### src/rtl/uart_pkg.sv
// Shared types and helpers for the uart receive path.
package uart_pkg;

  localparam int unsigned DATA_W_DEF = 8;

  typedef struct packed {
    logic                  perr;
    logic [DATA_W_DEF-1:0] data;
  } rx_entry_t;

  function automatic int unsigned ptr_width(input int unsigned depth);
    return (depth > 1) ? $clog2(depth) : 1;
  endfunction

endpackage

### src/rtl/uart_rx_fifo_mem.sv
// Storage array for the receive FIFO: synchronous write, asynchronous read, no reset.
module uart_rx_fifo_mem
  import uart_pkg::*;
#(
  parameter int unsigned DEPTH = 16,
  localparam int unsigned PTR_W = ptr_width(DEPTH)
) (
  input  logic             clk,
  input  logic             we,
  input  logic [PTR_W-1:0] waddr,
  input  rx_entry_t        wdata,
  input  logic [PTR_W-1:0] raddr,
  output rx_entry_t        rdata
);

  rx_entry_t mem [DEPTH];

  always_ff @(posedge clk) begin
    if (we) begin
      mem[waddr] <= wdata;
    end
  end

  assign rdata = mem[raddr];

endmodule

### src/rtl/uart_rx_fifo.sv
// Receive-side FWFT buffer with sticky overflow and watermark-hysteresis rts_n.
module uart_rx_fifo
  import uart_pkg::*;
#(
  parameter int unsigned DEPTH   = 16,
  parameter int unsigned DATA_W  = DATA_W_DEF,
  parameter int unsigned HIGH_WM = 12,
  parameter int unsigned LOW_WM  = 4,
  localparam int unsigned CNT_W  = $clog2(DEPTH + 1)
) (
  input  logic              clk,
  input  logic              reset_n,
  input  logic [DATA_W-1:0] rx_data,
  input  logic              rx_done,
  input  logic              parity_error,
  input  logic              flush,
  input  logic              rd_ready,
  output logic              rd_valid,
  output logic [DATA_W-1:0] rd_data,
  output logic              rd_perr,
  output logic [CNT_W-1:0]  count,
  output logic              full,
  output logic              overflow,
  output logic              rts_n
);

  localparam int unsigned PTR_W = ptr_width(DEPTH);

  logic [PTR_W-1:0] wr_ptr;
  logic [PTR_W-1:0] rd_ptr;
  logic [PTR_W-1:0] wr_ptr_next;
  logic [PTR_W-1:0] rd_ptr_next;
  logic [CNT_W-1:0] count_next;
  logic             push;
  logic             pop;
  logic             drop;
  logic             wr_en;
  logic             overflow_next;
  logic             rts_n_next;
  logic             rd_valid_next;
  logic             full_next;
  rx_entry_t        wr_entry;
  rx_entry_t        head;

  assign wr_entry = '{perr: parity_error, data: DATA_W_DEF'(rx_data)};

  uart_rx_fifo_mem #(
    .DEPTH (DEPTH)
  ) u_mem (
    .clk   (clk),
    .we    (wr_en),
    .waddr (wr_ptr),
    .wdata (wr_entry),
    .raddr (rd_ptr),
    .rdata (head)
  );

  // A pop frees a slot in the same cycle, so a full FIFO still accepts a word then.
  always_comb begin
    pop           = rd_valid && rd_ready;
    push          = rx_done && (!full || pop);
    drop          = rx_done && full && !pop;
    wr_en         = 1'b0;
    wr_ptr_next   = wr_ptr;
    rd_ptr_next   = rd_ptr;
    count_next    = count;
    overflow_next = overflow;
    rts_n_next    = rts_n;

    if (flush) begin
      wr_ptr_next   = '0;
      rd_ptr_next   = '0;
      count_next    = '0;
      overflow_next = 1'b0;
    end else begin
      wr_en = push;
      if (push) begin
        wr_ptr_next = wr_ptr + PTR_W'(1);
      end
      if (pop) begin
        rd_ptr_next = rd_ptr + PTR_W'(1);
      end
      if (push && !pop) begin
        count_next = count + CNT_W'(1);
      end else if (pop && !push) begin
        count_next = count - CNT_W'(1);
      end
      if (drop) begin
        overflow_next = 1'b1;
      end
    end

    // Hysteresis acts on the registered occupancy, so rts_n trails count by one edge.
    if (count >= CNT_W'(HIGH_WM)) begin
      rts_n_next = 1'b1;
    end else if (count <= CNT_W'(LOW_WM)) begin
      rts_n_next = 1'b0;
    end

    rd_valid_next = (count_next != '0);
    full_next     = (count_next == CNT_W'(DEPTH));
  end

  always_ff @(posedge clk) begin
    if (!reset_n) begin
      wr_ptr   <= '0;
      rd_ptr   <= '0;
      count    <= '0;
      overflow <= 1'b0;
      rts_n    <= 1'b1;
      rd_valid <= 1'b0;
      full     <= 1'b0;
    end else begin
      wr_ptr   <= wr_ptr_next;
      rd_ptr   <= rd_ptr_next;
      count    <= count_next;
      overflow <= overflow_next;
      rts_n    <= rts_n_next;
      rd_valid <= rd_valid_next;
      full     <= full_next;
    end
  end

  assign rd_data = rd_valid ? DATA_W'(head.data) : '0;
  assign rd_perr = rd_valid ? head.perr : 1'b0;

endmodule

### config.mk
export PLATFORM = asap7
export DESIGN_NAME = uart_rx_fifo
export DESIGN_NICKNAME = d
export VERILOG_FILES = /design/src/rtl/uart_pkg.sv /design/src/rtl/uart_rx_fifo_mem.sv /design/src/rtl/uart_rx_fifo.sv
export SDC_FILE = /design/constraint.sdc
export NUM_CORES = 1
export LEC_CHECK = 0
export BUFFER_PORTS_ARGS = -buffer_cell BUFx3_ASAP7_75t_R
export CAP_MARGIN = 20
export CELL_PAD_IN_SITES_DETAIL_PLACEMENT = 2
export CELL_PAD_IN_SITES_GLOBAL_PLACEMENT = 2
export CORE_UTILIZATION = 42
export CORNER = TC
export CTS_CLUSTER_DIAMETER = 40
export DETAILED_ROUTE_END_ITERATION = 16
export PLACE_DENSITY = 0.86
export SETUP_SLACK_MARGIN = 5.0
export SYNTH_ARGS = -nofsm -noshare
export SYNTH_HDL_FRONTEND = slang
export SYNTH_SLANG_ARGS = --single-unit
### constraint.sdc
# times in ps, capacitances in fF
create_clock -name clk -period 370 [get_ports clk]
set_input_delay 18.5 -clock clk [delete_from_list [all_inputs] [get_ports clk]]
set_output_delay 18.5 -clock clk [all_outputs]
set_load 5 [all_outputs]
Word-level counts from Yosys, hierarchy flattened --
Memory sizes are Yosys's and may differ from the RTL's. A register that Yosys moved wholly into a read port is not among the register bits. Index checks and enable logic that the tools add are counted.
Operators by class: $lt $le $gt $ge 2, shift-type cells 0, add/sub/neg operators 4, mux-type cells 10, equal/unequal tests 1, bitwise gates (word level) 1, div/mod/pow operators 0, reductions and logical operators 13, multipliers 0
Operators by type and width (number):
- 5-bit 2-to-1 mux | 3
- 4-bit by 1-bit adder with 4-bit output (second input constant) | 2
- 4-bit 2-to-1 mux | 2
- 8-bit 2-to-1 mux | 1
- 1-bit logical AND | 6
- 5-bit by 1-bit adder with 5-bit output (second input constant) | 1
- 5-bit equality test (second input constant) | 1
- 5-bit by 4-bit >= comparator with 1-bit output (second input constant) | 1
- 5-bit by 3-bit less-or-equal comparator with 1-bit output (second input constant) | 1
- 5-bit nonzero test | 1
- 5-bit by 1-bit subtractor with 5-bit output (second input constant) | 1
- 1-bit 2-to-1 mux | 4
- 2-bit OR reduction | 2
- 1-bit zero test | 3
- 1-bit logical OR | 1
- 1-bit NOT | 1
Storage, ports and cells: word-level logic and storage cells 39, input port bits 14, bits in writable memories 144, memories 1, output and inout bits 18, bits in registers 17, bits in read-only memories 0, latch bits 0
Memory list:
- u_mem.mem | depth 16, width 9, rd ports 1, clocked after Yosys merged registers in 1, wr ports 1, RTL line uart_rx_fifo_mem.sv:16 | rx_entry_t mem [DEPTH];

Longest topological paths before layout --
Gate-level depths: netlist of run 1.
depth in word-level cells 9, mapped depth 9, depth with buffers taken out 7

By module --
Synthesis of run 1 repeated with hierarchy kept, for this count alone.
Unflattened totals: cell total of the unflattened synthesis 892, area total of the unflattened synthesis 115.663 µm²
By module, submodules not included:
- uart_rx_fifo_mem | area each 101.054 µm², cells an instance 773, seq. area each 41.990 µm², times used 1
- uart_rx_fifo | area each 14.609 µm², cells an instance 119, seq. area each 4.957 µm², times used 1

Worst setup path before layout of run 1 --
No wires, ideal clock.
kind register -> register, start point register rd_valid, end point memory u_mem.mem[13][7] (netlist bit), setup time 18.0 ps, period minus slack after synthesis 298.6 ps, setup slack 71.4 ps, buffers on the path 3, required time 352.0 ps, data arrival time 280.7 ps, stages on the path, launching flop included 10, cells stage by stage DFFHQNx1 INVx5 AO21x2 NAND2x2 BUFx6f OR5x1 BUFx6f BUFx12f NAND2x2 OA21x2
Between the ends: longest elaborated chain between the ends 6
RTL lines:
- start: declaration | RTL line uart_rx_fifo.sv:18 | output logic rd_valid,
- start signal: assignment | RTL line uart_rx_fifo.sv:119 | rd_valid <= rd_valid_next;
- 1-bit logical AND | RTL line uart_rx_fifo.sv:60 | pop = rd_valid && rd_ready;
- 1-bit logical OR | RTL line uart_rx_fifo.sv:61 | push = rx_done && (!full || pop);
- 1-bit logical AND | RTL line uart_rx_fifo.sv:61
- 1-bit 2-to-1 mux | RTL line uart_rx_fifo.sv:70 | if (flush) begin
- 1-bit 2-to-1 mux | RTL line uart_rx_fifo_mem.sv:19 | if (we) begin
- 1-bit 2-to-1 mux (not written as such) | RTL line uart_rx_fifo_mem.sv:20 | mem[waddr] <= wdata;
- end: declaration | RTL line uart_rx_fifo_mem.sv:16
Every way passes these cells.

==> flow_summary_export.csv, run 1 <==
group,metric,value,unit
timing,rsz0062_at_grt,"yes",
timing,finalCritPeriodShare,1.03,
worst_hold_path,min_to,"count[0]$_SDFF_PN0_",
floorplan,die_w,18.6,um
grt,grt-ovfl-total,0,
logic_synthesis,synth_comb_area_leader,"compound AO/OA/AOI/OAI gates",
timing,fmax,2.62,GHz
logic_synthesis,syn_nets,893,
timing,worst_pin_slew,123,ps
timing,report.final.slew_viol_count,0,
clock_network,path_clk_slew,19,ps
floorplan,coreArea,272,sq um
worst_setup_path,rr_endpoint,"u_mem.mem[4][8]$_DFFE_PP_",
floorplan,ioPinCount,32,
clock_network,clock_path_buffers,2,
grt,grt_max_degree,24,
routing,drt_iter0_drc,122,
placed_design,globalplace.congestion,0.556,
placed_design,dpl.hpwl,1.71,mm
clock_network,clk_latency,88,ps
worst_setup_path,ff2ff_path_depth,7,
logic_synthesis,synthSimpleGateAreaFrac,0.220,
placed_design,dp_cells,979,
logic_synthesis,ys_top_cells_by_area,"DFFHQNx1, OA21x2, NAND2x1",
worst_setup_path,cp_max_fo,10,
logic_synthesis,netlist_instances,879,
clock_network,numCtsBuffers,17,
logic_synthesis,yosysWarnings,1,
power,p_leak,0.140,uW
outcome,status,"complete, but fails checks",
placed_design,port_buffers,31,
logic_synthesis,syn_area,115,sq um
worst_setup_path,setup.worst_path.end_class,"primary output",
worst_setup_path,rrSetupSlack,52,ps
logic_synthesis,syn_area_per_cell,0.131,sq um
floorplan,dieArea,345,sq um
logic_synthesis,synth_compound_area_frac,0.270,
final_layout,nets,926,
logic_synthesis,synthAdderAreaFrac,0,
worst_hold_path,hold_depth,5,
final_layout,antenna_cells,0,
outcome,violations,"negative setup slack",
clock_network,cts_root_buffer,"BUFx4",
placed_design,placed_cell_area,117,sq um
logic_synthesis,synth_top_area_share,0.417,
timing,final_hold_viol_count,0,
final_layout,nFillCells,1655,
clock_network,cts_tree,"done",
timing,setup_viol,9,
logic_synthesis,synth_cell_types,33,
timing,fin_ws,-11.8,ps
power,internal-power,999,uW
power,ir_worst_vdd,5.73,mV
grt,grt_pass1_wl,4.42,mm
final_layout,drive_gt1_frac,0.409,
logic_synthesis,yosysTopAreaCell,"DFFHQNx1",
timing,setup_tns,-65.6,ps
routing,via_per_inst,7.64,
job,cap_violations,0,
worst_hold_path,worstHoldStart,"rd_ready",
logic_synthesis,ys_ff_latch,165,
floorplan,fp-row-count,61,
power,p_seq_frac,0.444,
power,p_per_area,10100,nW/um^2
timing,clock_skew,8.01,ps
logic_synthesis,yosysSeqAreaShare,0.417,
routing,drtPass1Iterations,5,
floorplan,die_h,18.6,um
final_layout,design_area,128,sq um
worst_setup_path,crit_type,"register to primary output",
routing,detail_route.drc_violations,0,
power,clkPwrFrac,0.461,
power,p_switching,299,uW
final_layout,syn_to_final_growth,11.0,%
power,p_comb_frac,0.095,
routing,wl_per_cell,2.79,um
worst_setup_path,worstPathRequired,352,ps
floorplan,start_util,0.424,
logic_synthesis,synth_xor_area_frac,0.0111,
grt,grt_pass1_vias,7810,
clock_network,cts_sinks,165,
worst_setup_path,crit_path_start_kind,"register",
routing,wirelength,2.92,mm
worst_hold_path,hp-class,"primary input to register",
timing,finalCriticalPeriod,382,ps
routing,ant_nets,0,
clock_network,h-tree-depth,4,
worst_setup_path,arrival,363,ps
routing,vias,7997,
worst_setup_path,crit-reg2reg-launch,"rd_valid$_SDFF_PN0_",
final_layout,fin_cells,1047,
grt,grt.total_usage,0.104,
power,netSwitchingFraction,0.230,
timing,relSlewSlack,0.616,
## registers in the layout, summed over array words and instances, names as in the netlist, named ones only
signal and flops:
rts_n 1, rd_ptr 4, overflow 1, u_mem.mem 144, count 5, wr_ptr 4, rd_valid 1, full 1
## synthesized netlist by cell type, drive strengths merged
cell    instances
DFFHQN        165
OA21          141
NAND2         129
AO21          102
BUF            77
AND2           69
NOR2           43
INV            38
OAI21          34
OA211          19
AND3           12
OR3             8
OR4             7
OR5             7
AO32            6
XNOR2           6
AND5            3
AO33            3
AOI21           2
OR2             2
XOR2            2
AND4            1
AO221           1
AOI211          1
NOR3            1
## how the worst max path moves through the flow
stage / start / endpoint / slack [ps] / cells after the start
after floorplan: rd_valid$_SDFF_PN0_ / u_mem.mem[13][7]$_DFFE_PP_ / 71 / 9
after global placement: register / rd_data[3] / 62 / 5
after detailed placement: register / rd_data[7] / 58 / 8
after CTS: register / rd_data[1] / -6 / 9
after global routing: register / rd_data[7] / -21 / 9
final: register / rd_data[7] / -12 / 9
## power by group through the flow
stage	sequential, uW	clock [uW]	combinational (uW)
2_1_floorplan	591	0	96.6
3_3_place_gp	594	0	112
3_5_place_dp	594	0	114
4_1_cts	577	600	124
5_1_grt	576	614	129
6_report	576	599	124
## placed cells by master (no fill, tap or decap), drive strengths merged, types with 2 or more instances in the layout
master | Yosys | layout
AND2 | 69 | 69
AND3 | 12 | 12
AND5 | 3 | 3
AO21 | 102 | 102
AO32 | 6 | 6
AO33 | 3 | 3
AOI21 | 2 | 2
BUF | 77 | 117
CKINVDC | 0 | 2
DFFHQN | 165 | 165
INV | 38 | 42
NAND2 | 129 | 129
NOR2 | 43 | 43
OA21 | 141 | 141
OA211 | 19 | 19
OAI21 | 34 | 34
OR2 | 2 | 2
OR3 | 8 | 8
OR4 | 7 | 7
OR5 | 7 | 7
XNOR2 | 6 | 6
XOR2 | 2 | 2
## through the flow
stage	hold WS (ps)	utilization	setup WS (ps)	power, uW
floorplan	26.7	-	71.4	687
global placement	53.0	0.428	62.1	706
detailed placement	53.0	0.428	57.6	708
CTS	0.333	0.471	-5.96	1300
global route	0.842	0.471	-20.7	1320
finish	2.02	0.471	-11.8	1300
## layer usage
layer	global-route usage	wire length [um]	up-vias
M7	0	0	-
M6	0	0	0
M5	0.0173	41	0
M4	0.0233	188	35
M3	0.229	1530	337
M2	0.233	1160	4607
M1	-	-	3018
## layout make-up
cell class | instances | area, sq um | share of cell area
tap | 122 | 3.56 | 0.0277
timing repair buffer | 91 | 9.23 | 0.0720
clock inverter | 6 | 1.05 | 0.00819
multi-input combinational | 599 | 58.2 | 0.454
inverter | 38 | 1.81 | 0.0141
sequential | 165 | 48.1 | 0.375
clock buffer | 26 | 6.30 | 0.0491
## timing repair
action / 4_1_cts / 5_1_grt
gates cloned: 7 / 0
hold buffers: 24 / 0
endpoints found under the setup margin: 9 / 9
setup buffers: 5 / 0
gates resized for setup: 26 / 1
endpoints found under the hold margin: 165 / 0
## worst max-delay path: stages, from the launching register on
cell,delay (ps)
DFFHQNx2,64
BUFx6f,28
BUFx12f,22
AND2x4,20
AO21x1,22
OA21x2,25
OAI21x1,10
OA21x2,26
AO32x1,28
BUFx3,26
## kinds of logic after synthesis
group | Yosys count
DFF | 165
and+or+nand+nor | 282
AOI/OAI and AO/OA | 309
buffers and inverters | 115
xor gates and xnor gates | 8
Note: power is estimated with default switching activity, not from simulation.
==> run 2, diff against run 1 <==
--- a/config.mk
+++ b/config.mk
@@ -9,12 +9,12 @@
 export CAP_MARGIN = 20
 export CELL_PAD_IN_SITES_DETAIL_PLACEMENT = 2
 export CELL_PAD_IN_SITES_GLOBAL_PLACEMENT = 2
-export CORE_UTILIZATION = 42
+export CORE_UTILIZATION = 45
 export CORNER = TC
 export CTS_CLUSTER_DIAMETER = 40
 export DETAILED_ROUTE_END_ITERATION = 16
-export PLACE_DENSITY = 0.86
-export SETUP_SLACK_MARGIN = 5.0
+export PLACE_DENSITY = 0.91
+export SETUP_SLACK_MARGIN = 40.0
 export SYNTH_ARGS = -nofsm -noshare
 export SYNTH_HDL_FRONTEND = slang
 export SYNTH_SLANG_ARGS = --single-unit
==> constraint.sdc (replaced) <==
# times in ps, capacitances in fF
create_clock -name clk -period 470 [get_ports clk]
set_input_delay 23.5 -clock clk [delete_from_list [all_inputs] [get_ports clk]]
set_output_delay 23.5 -clock clk [all_outputs]
set_load 5 [all_outputs]
==> run 2 against run 1 <==
The flow now finishes without violations; critical path depth is 1 lower; global-route usage decreased by 0.082 points; first-iteration DRC count is 70% higher; core utilization is 1.1 points higher; final area decreased by 4.2%; die area down 6.0%; power decreased by 27%; via count shrank 2.3%; clock-buffer cell count is 1 lower; wire length shrank 6.3%; hold slack better by 4.8 ps; critical path type unchanged; largest power group is now sequential cells.
==> flow_summary_export.csv, run 2 (same netlist as run 1, synthesis figures left out) <==
group,metric,value,unit
clock_network,clock_path_buffers,2,
clock_network,cts_root_buffer,"BUFx4",
routing,ant_nets,0,
worst_setup_path,arrival,394,ps
timing,final_hold_viol_count,0,
worst_setup_path,cp_max_fo,41,
clock_network,numCtsBuffers,17,
worst_setup_path,setup.worst_path.end_class,"primary output",
timing,finalCritPeriodShare,0.889,
routing,detail_route.drc_violations,0,
clock_network,path_clk_slew,18,ps
routing,drtPass1Iterations,4,
final_layout,nets,903,
final_layout,nFillCells,1578,
routing,drt_iter0_drc,207,
timing,clock_skew,5.98,ps
final_layout,final_common_cell,"DFFHQNx1",
worst_hold_path,hold_depth,4,
worst_hold_path,hp-class,"primary input to register",
timing,timing.hold.ws,6.84,ps
clock_network,clk_latency,86,ps
timing,rsz0062_at_grt,"yes",
power,p_per_area,7680,nW/um^2
timing,fmax,2.39,GHz
power,netSwitchingFraction,0.235,
worst_setup_path,crit_path_start_kind,"register",
final_layout,drive_gt1_frac,0.391,
floorplan,coreArea,255,sq um
grt,grt_max_degree,89,
final_layout,post-route-util,0.483,
placed_design,dp_cells,956,
final_layout,antenna_cells,0,
final_layout,largest_register,"u_mem.mem",
timing,relSlewSlack,0.403,
power,p_switching,221,uW
placed_design,dpl.hpwl,1.63,mm
power,ir_worst_vdd,3.09,mV
power,p_seq_frac,0.481,
clock_network,h-tree-depth,4,
final_layout,largest_register_ffs,144,
timing,setup_viol,0,
job,cap_violations,0,
clock_network,cts_sinks,165,
final_layout,fin_cells,1019,
timing,finalCriticalPeriod,418,ps
placed_design,globalplace.congestion,0.558,
worst_setup_path,crit_type,"register to primary output",
floorplan,start_util,0.454,
routing,via_per_inst,7.67,
floorplan,ioPinCount,32,
routing,vias,7815,
routing,wirelength,2.73,mm
floorplan,die_w,18.0,um
floorplan,die_h,18.0,um
routing,wl_per_cell,2.68,um
worst_setup_path,worstPathRequired,447,ps
grt,grt_pass1_wl,4.18,mm
timing,report.final.slew_viol_count,0,
floorplan,fp-row-count,59,
outcome,status,"finished, final reports clean",
clock_network,cts_tree,"done",
grt,grt_pass1_vias,7536,
power,internal-power,722,uW
grt,grt-ovfl-total,0,
final_layout,top_regs,"u_mem.mem x144, count x5",
final_layout,final_cell_mix,"DFFHQNx1, OA21x2, NAND2x1",
floorplan,dieArea,325,sq um
power,p_leak,0.127,uW
power,power,944,uW
grt,grt.total_usage,0.103,
final_layout,syn_to_final_growth,6.43,%
power,clkPwrFrac,0.419,
placed_design,port_buffers,31,
timing,worst_pin_slew,191,ps
worst_setup_path,ff2ff_path_depth,6,
timing,setup_tns,0,ps
power,p_comb_frac,0.101,
[run 2: stage by stage]
stage	cell area, sq um	setup slack, ps
3_3_place_gp	115	125
6_report	123	52.2
2_1_floorplan	115	171
3_5_place_dp	115	126
5_1_grt	123	40.0
4_1_cts	123	47.7
[run 2: power groups by stage]
stage	combinational (uW)	sequential, uW	clock (uW)
finish	95.1	453	395
global route	99.5	454	410
CTS	94.6	454	397
detailed placement	88.9	467	0
global placement	87.8	467	0
floorplan	76.1	465	0
[run 2: final timing paths]
check | startpoint | slack (ps) | endpoint
max | register | 52 | rd_perr
min | rx_data[2] | 7 | u_mem.mem[11][2]$_DFFE_PP_
max reg2reg | rd_valid$_SDFF_PN0_ | 120 | u_mem.mem[5][5]$_DFFE_PP_
min reg2reg | u_mem.mem[0][1]$_DFFE_PP_ | 65 | u_mem.mem[0][1]$_DFFE_PP_
[run 2: critical path, stage by stage, from the launching register on]
cell      delay (ps)
DFFHQNx2          65
INVx2             38
BUFx10            47
AO21x1            27
OA21x2            23
OAI21x1           12
OA21x2            23
AO32x1            34
BUFx3             26
[run 2: layout make-up]
| cell class | instances | area, sq um | area share |
|---|---|---|---|
| clock buffer | 25 | 5.07 | 0.0413 |
| clock inverter | 6 | 0.802 | 0.00652 |
| inverter | 38 | 1.76 | 0.0144 |
| multi-input combinational | 599 | 58.0 | 0.472 |
| sequential | 165 | 48.1 | 0.392 |
| tap | 118 | 3.44 | 0.0280 |
| timing repair buffer | 68 | 5.72 | 0.0465 |
[run 2: routing by layer]
layer	routed length, um	vias to the layer above	share of wire	global-route usage
M1	-	2971	-	-
M2	1090	4489	0.40	0.239
M3	1390	321	0.51	0.217
M4	223	34	0.082	0.0274
M5	33	0	0.012	0.0170
M6	0	0	0	0
M7	0	-	0	0
[run 2: timing repair]
action	4_1_cts	5_1_grt
hold endpoints to repair	156	2
gates resized for setup	1	3
endpoints found under the setup margin	7	9
pin swaps	0	1
hold buffers	30	2
setup buffers	0	0
==> run 3, diff against run 2 <==
--- a/config.mk
+++ b/config.mk
@@ -5,14 +5,14 @@
 export SDC_FILE = /design/constraint.sdc
 export NUM_CORES = 1
 export LEC_CHECK = 0
-export BUFFER_PORTS_ARGS = -buffer_cell BUFx3_ASAP7_75t_R
 export CAP_MARGIN = 20
 export CELL_PAD_IN_SITES_DETAIL_PLACEMENT = 2
 export CELL_PAD_IN_SITES_GLOBAL_PLACEMENT = 2
-export CORE_UTILIZATION = 45
+export CORE_UTILIZATION = 46
 export CORNER = TC
 export CTS_CLUSTER_DIAMETER = 40
 export DETAILED_ROUTE_END_ITERATION = 16
+export DONT_BUFFER_PORTS = 1
 export PLACE_DENSITY = 0.91
 export SETUP_SLACK_MARGIN = 40.0
 export SYNTH_ARGS = -nofsm -noshare
==> run 3 against run 2 <==
Fmax increased by 0.22%; non-clock buffer count decreased by 20; sequential cell count unchanged; global-route usage decreased by 0.41 points; sequential share of layout area increased by 0.69 points; die area decreased by 1.9%; critical path depth decreased by 1; critical path type unchanged; highest routed layer unchanged.
==> flow_summary_export.csv, run 3 (same netlist as run 1, synthesis figures left out) <==
group,metric,value,unit
final_layout,nets,883,
timing,timing.hold.ws,4.75,ps
clock_network,cts_tree,"done",
routing,via_per_inst,7.65,
routing,ant_nets,0,
floorplan,ioPinCount,32,
final_layout,drive_gt1_frac,0.376,
worst_setup_path,worstPathRequired,447,ps
timing,finalCriticalPeriod,417,ps
worst_setup_path,cp_cell_sequence,"BUFx10 > AND2x2 > AO21x1 > OA21x2 > OAI21x1 > OA21x2 > AO32x1",
power,p_per_area,7820,nW/um^2
routing,wirelength,2.61,mm
timing,fin_ws,53.1,ps
outcome,status,"finished, final reports clean",
grt,grt-ovfl-total,0,
grt,grt.total_usage,0.0991,
timing,finalCritPeriodShare,0.887,
clock_network,cts_root_buffer,"BUFx4",
timing,rsz0062_at_grt,"no",
routing,wl_per_cell,2.62,um
worst_setup_path,crit_type,"register to primary output",
final_layout,largest_register,"u_mem.mem",
timing,setup_tns,0,ps
power,p_leak,0.125,uW
final_layout,largest_register_ffs,144,
placed_design,dpl.hpwl,1.59,mm
worst_setup_path,arrival,393,ps
worst_setup_path,cp.depth,7,
worst_setup_path,cp_num_buf_inv,1,
final_layout,top_regs,"u_mem.mem x144, count x5",
timing,report.final.slew_viol_count,0,
grt,grt_pass1_vias,7475,
worst_setup_path,cpMostUsedCell,"OA21x2",
final_layout,syn_to_final_growth,4.60,%
timing,final_hold_viol_count,0,
floorplan,start_util,0.468,
routing,vias,7632,
clock_network,h-tree-depth,4,
floorplan,die_h,17.8,um
clock_network,postCtsSetupRepairBufs,0,
worst_setup_path,crit_slowest_cell,"DFFHQNx2",
worst_setup_path,rrSetupSlack,96,ps
worst_hold_path,hp-class,"primary input to register",
clock_network,clk_latency,86,ps
grt,grt_pass1_wl,4.00,mm
clock_network,clock_path_buffers,2,
timing,fmax,2.40,GHz
worst_setup_path,setup.worst_path.end_class,"primary output",
final_layout,antenna_cells,0,
placed_design,dp_slack,119,ps
worst_setup_path,max_stage_delay,69,ps
worst_setup_path,crit_path_start_kind,"register",
timing,clock_skew,6.06,ps
routing,drt_iter0_drc,99,
floorplan,fp-row-count,58,
placed_design,port_buffers,0,
routing,drtPass1Iterations,4,
clock_network,numCtsBuffers,17,
worst_setup_path,crit_path_end,"rd_data[4]",
clock_network,path_clk_slew,18,ps
power,ir_worst_vdd,3.00,mV
worst_setup_path,crit_family,"compound AO/OA/AOI/OAI gates",
grt,grt_max_degree,89,
worst_setup_path,cp_max_fo,88,
floorplan,coreArea,247,sq um
floorplan,dieArea,318,sq um
worst_setup_path,crit-reg2reg-launch,"rd_valid$_SDFF_PN0_",
placed_design,globalplace.congestion,0.553,
timing,relSlewSlack,0.389,
worst_setup_path,ff2ff_path_depth,7,
job,cap_violations,0,
clock_network,cts_sinks,165,
power,power,945,uW
final_layout,final_common_cell,"DFFHQNx1",
timing,setup_viol,0,
worst_setup_path,rr_endpoint,"u_mem.mem[15][4]$_DFFE_PP_",
floorplan,die_w,17.8,um
timing,worst_pin_slew,195,ps
final_layout,final_cell_mix,"DFFHQNx1, OA21x2, NAND2x1",
routing,detail_route.drc_violations,0,
run 3: cell count changes in the layout (fill, tap and decap cells not counted), sizes merged:
cell / delta
CKINVDC: -1
BUF: -20
INV: +2
run 3: cell type report:
cell class | instances | area, sq um
clock buffers | 25 | 5.22
clock inverters | 7 | 0.642
fillers | 1521 | 126
inverters | 38 | 1.76
multi-input cells | 599 | 57.9
flip-flops and latches | 165 | 48.1
well taps | 116 | 3.38
repair buffers | 48 | 3.73
run 3: per-layer routing:
metal | global-route usage | wire [um] | share of wire
M3 | 0.208 | 1330 | 0.51
M4 | 0.0258 | 174 | 0.067
M7 | 0 | 0 | 0
M5 | 0.0188 | 45 | 0.017
M6 | 0 | 0 | 0
M2 | 0.228 | 1070 | 0.41
run 3: how the worst min path moves through the flow:
| stage | from | to | slack [ps] | cells past startpoint |
|---|---|---|---|---|
| CTS | rx_data[2] | u_mem.mem[5][2]$_DFFE_PP_ | 3 | 3 |
| detailed placement | rx_data[2] | u_mem.mem[4][2]$_DFFE_PP_ | 34 | 1 |
| finish | rx_data[7] | u_mem.mem[15][7]$_DFFE_PP_ | 5 | 3 |
| floorplan | rx_data[7] | u_mem.mem[4][7]$_DFFE_PP_ | 32 | 1 |
| global route | rx_data[2] | u_mem.mem[5][2]$_DFFE_PP_ | 0.8 | 3 |
| global placement | rx_data[0] | u_mem.mem[5][0]$_DFFE_PP_ | 33 | 1 |
run 3: what timing repair did:
| action | in CTS | in global routing |
|---|---|---|
| hold buffers | 40 | 0 |
| hold endpoints to repair | 165 | 0 |
| gates resized for setup | 0 | 3 |
| endpoints found under the setup margin | 0 | 7 |
run 3: through the flow:
stage / instances / cell area [sq um] / utilization
after floorplan: 879 / 115 / -
after global placement: 926 / 112 / 0.453
after detailed placement: 926 / 112 / 0.453
after CTS: 998 / 121 / 0.489
after global routing: 998 / 121 / 0.489
final: 998 / 121 / 0.489
run 3: where the power goes:
group          switching, uW  internal (uW)  leakage, uW
Clock                    167            239      0.00859
Combinational           39.9           46.0       0.0805
Sequential              12.5            441       0.0356
Total                    219            726        0.125
run 3: tightest hold or removal path, delay by kind of cell:
family                 cells  cell delay, ps
AO/OA/AOI/OAI              1              31
buffers and inverters      2              48
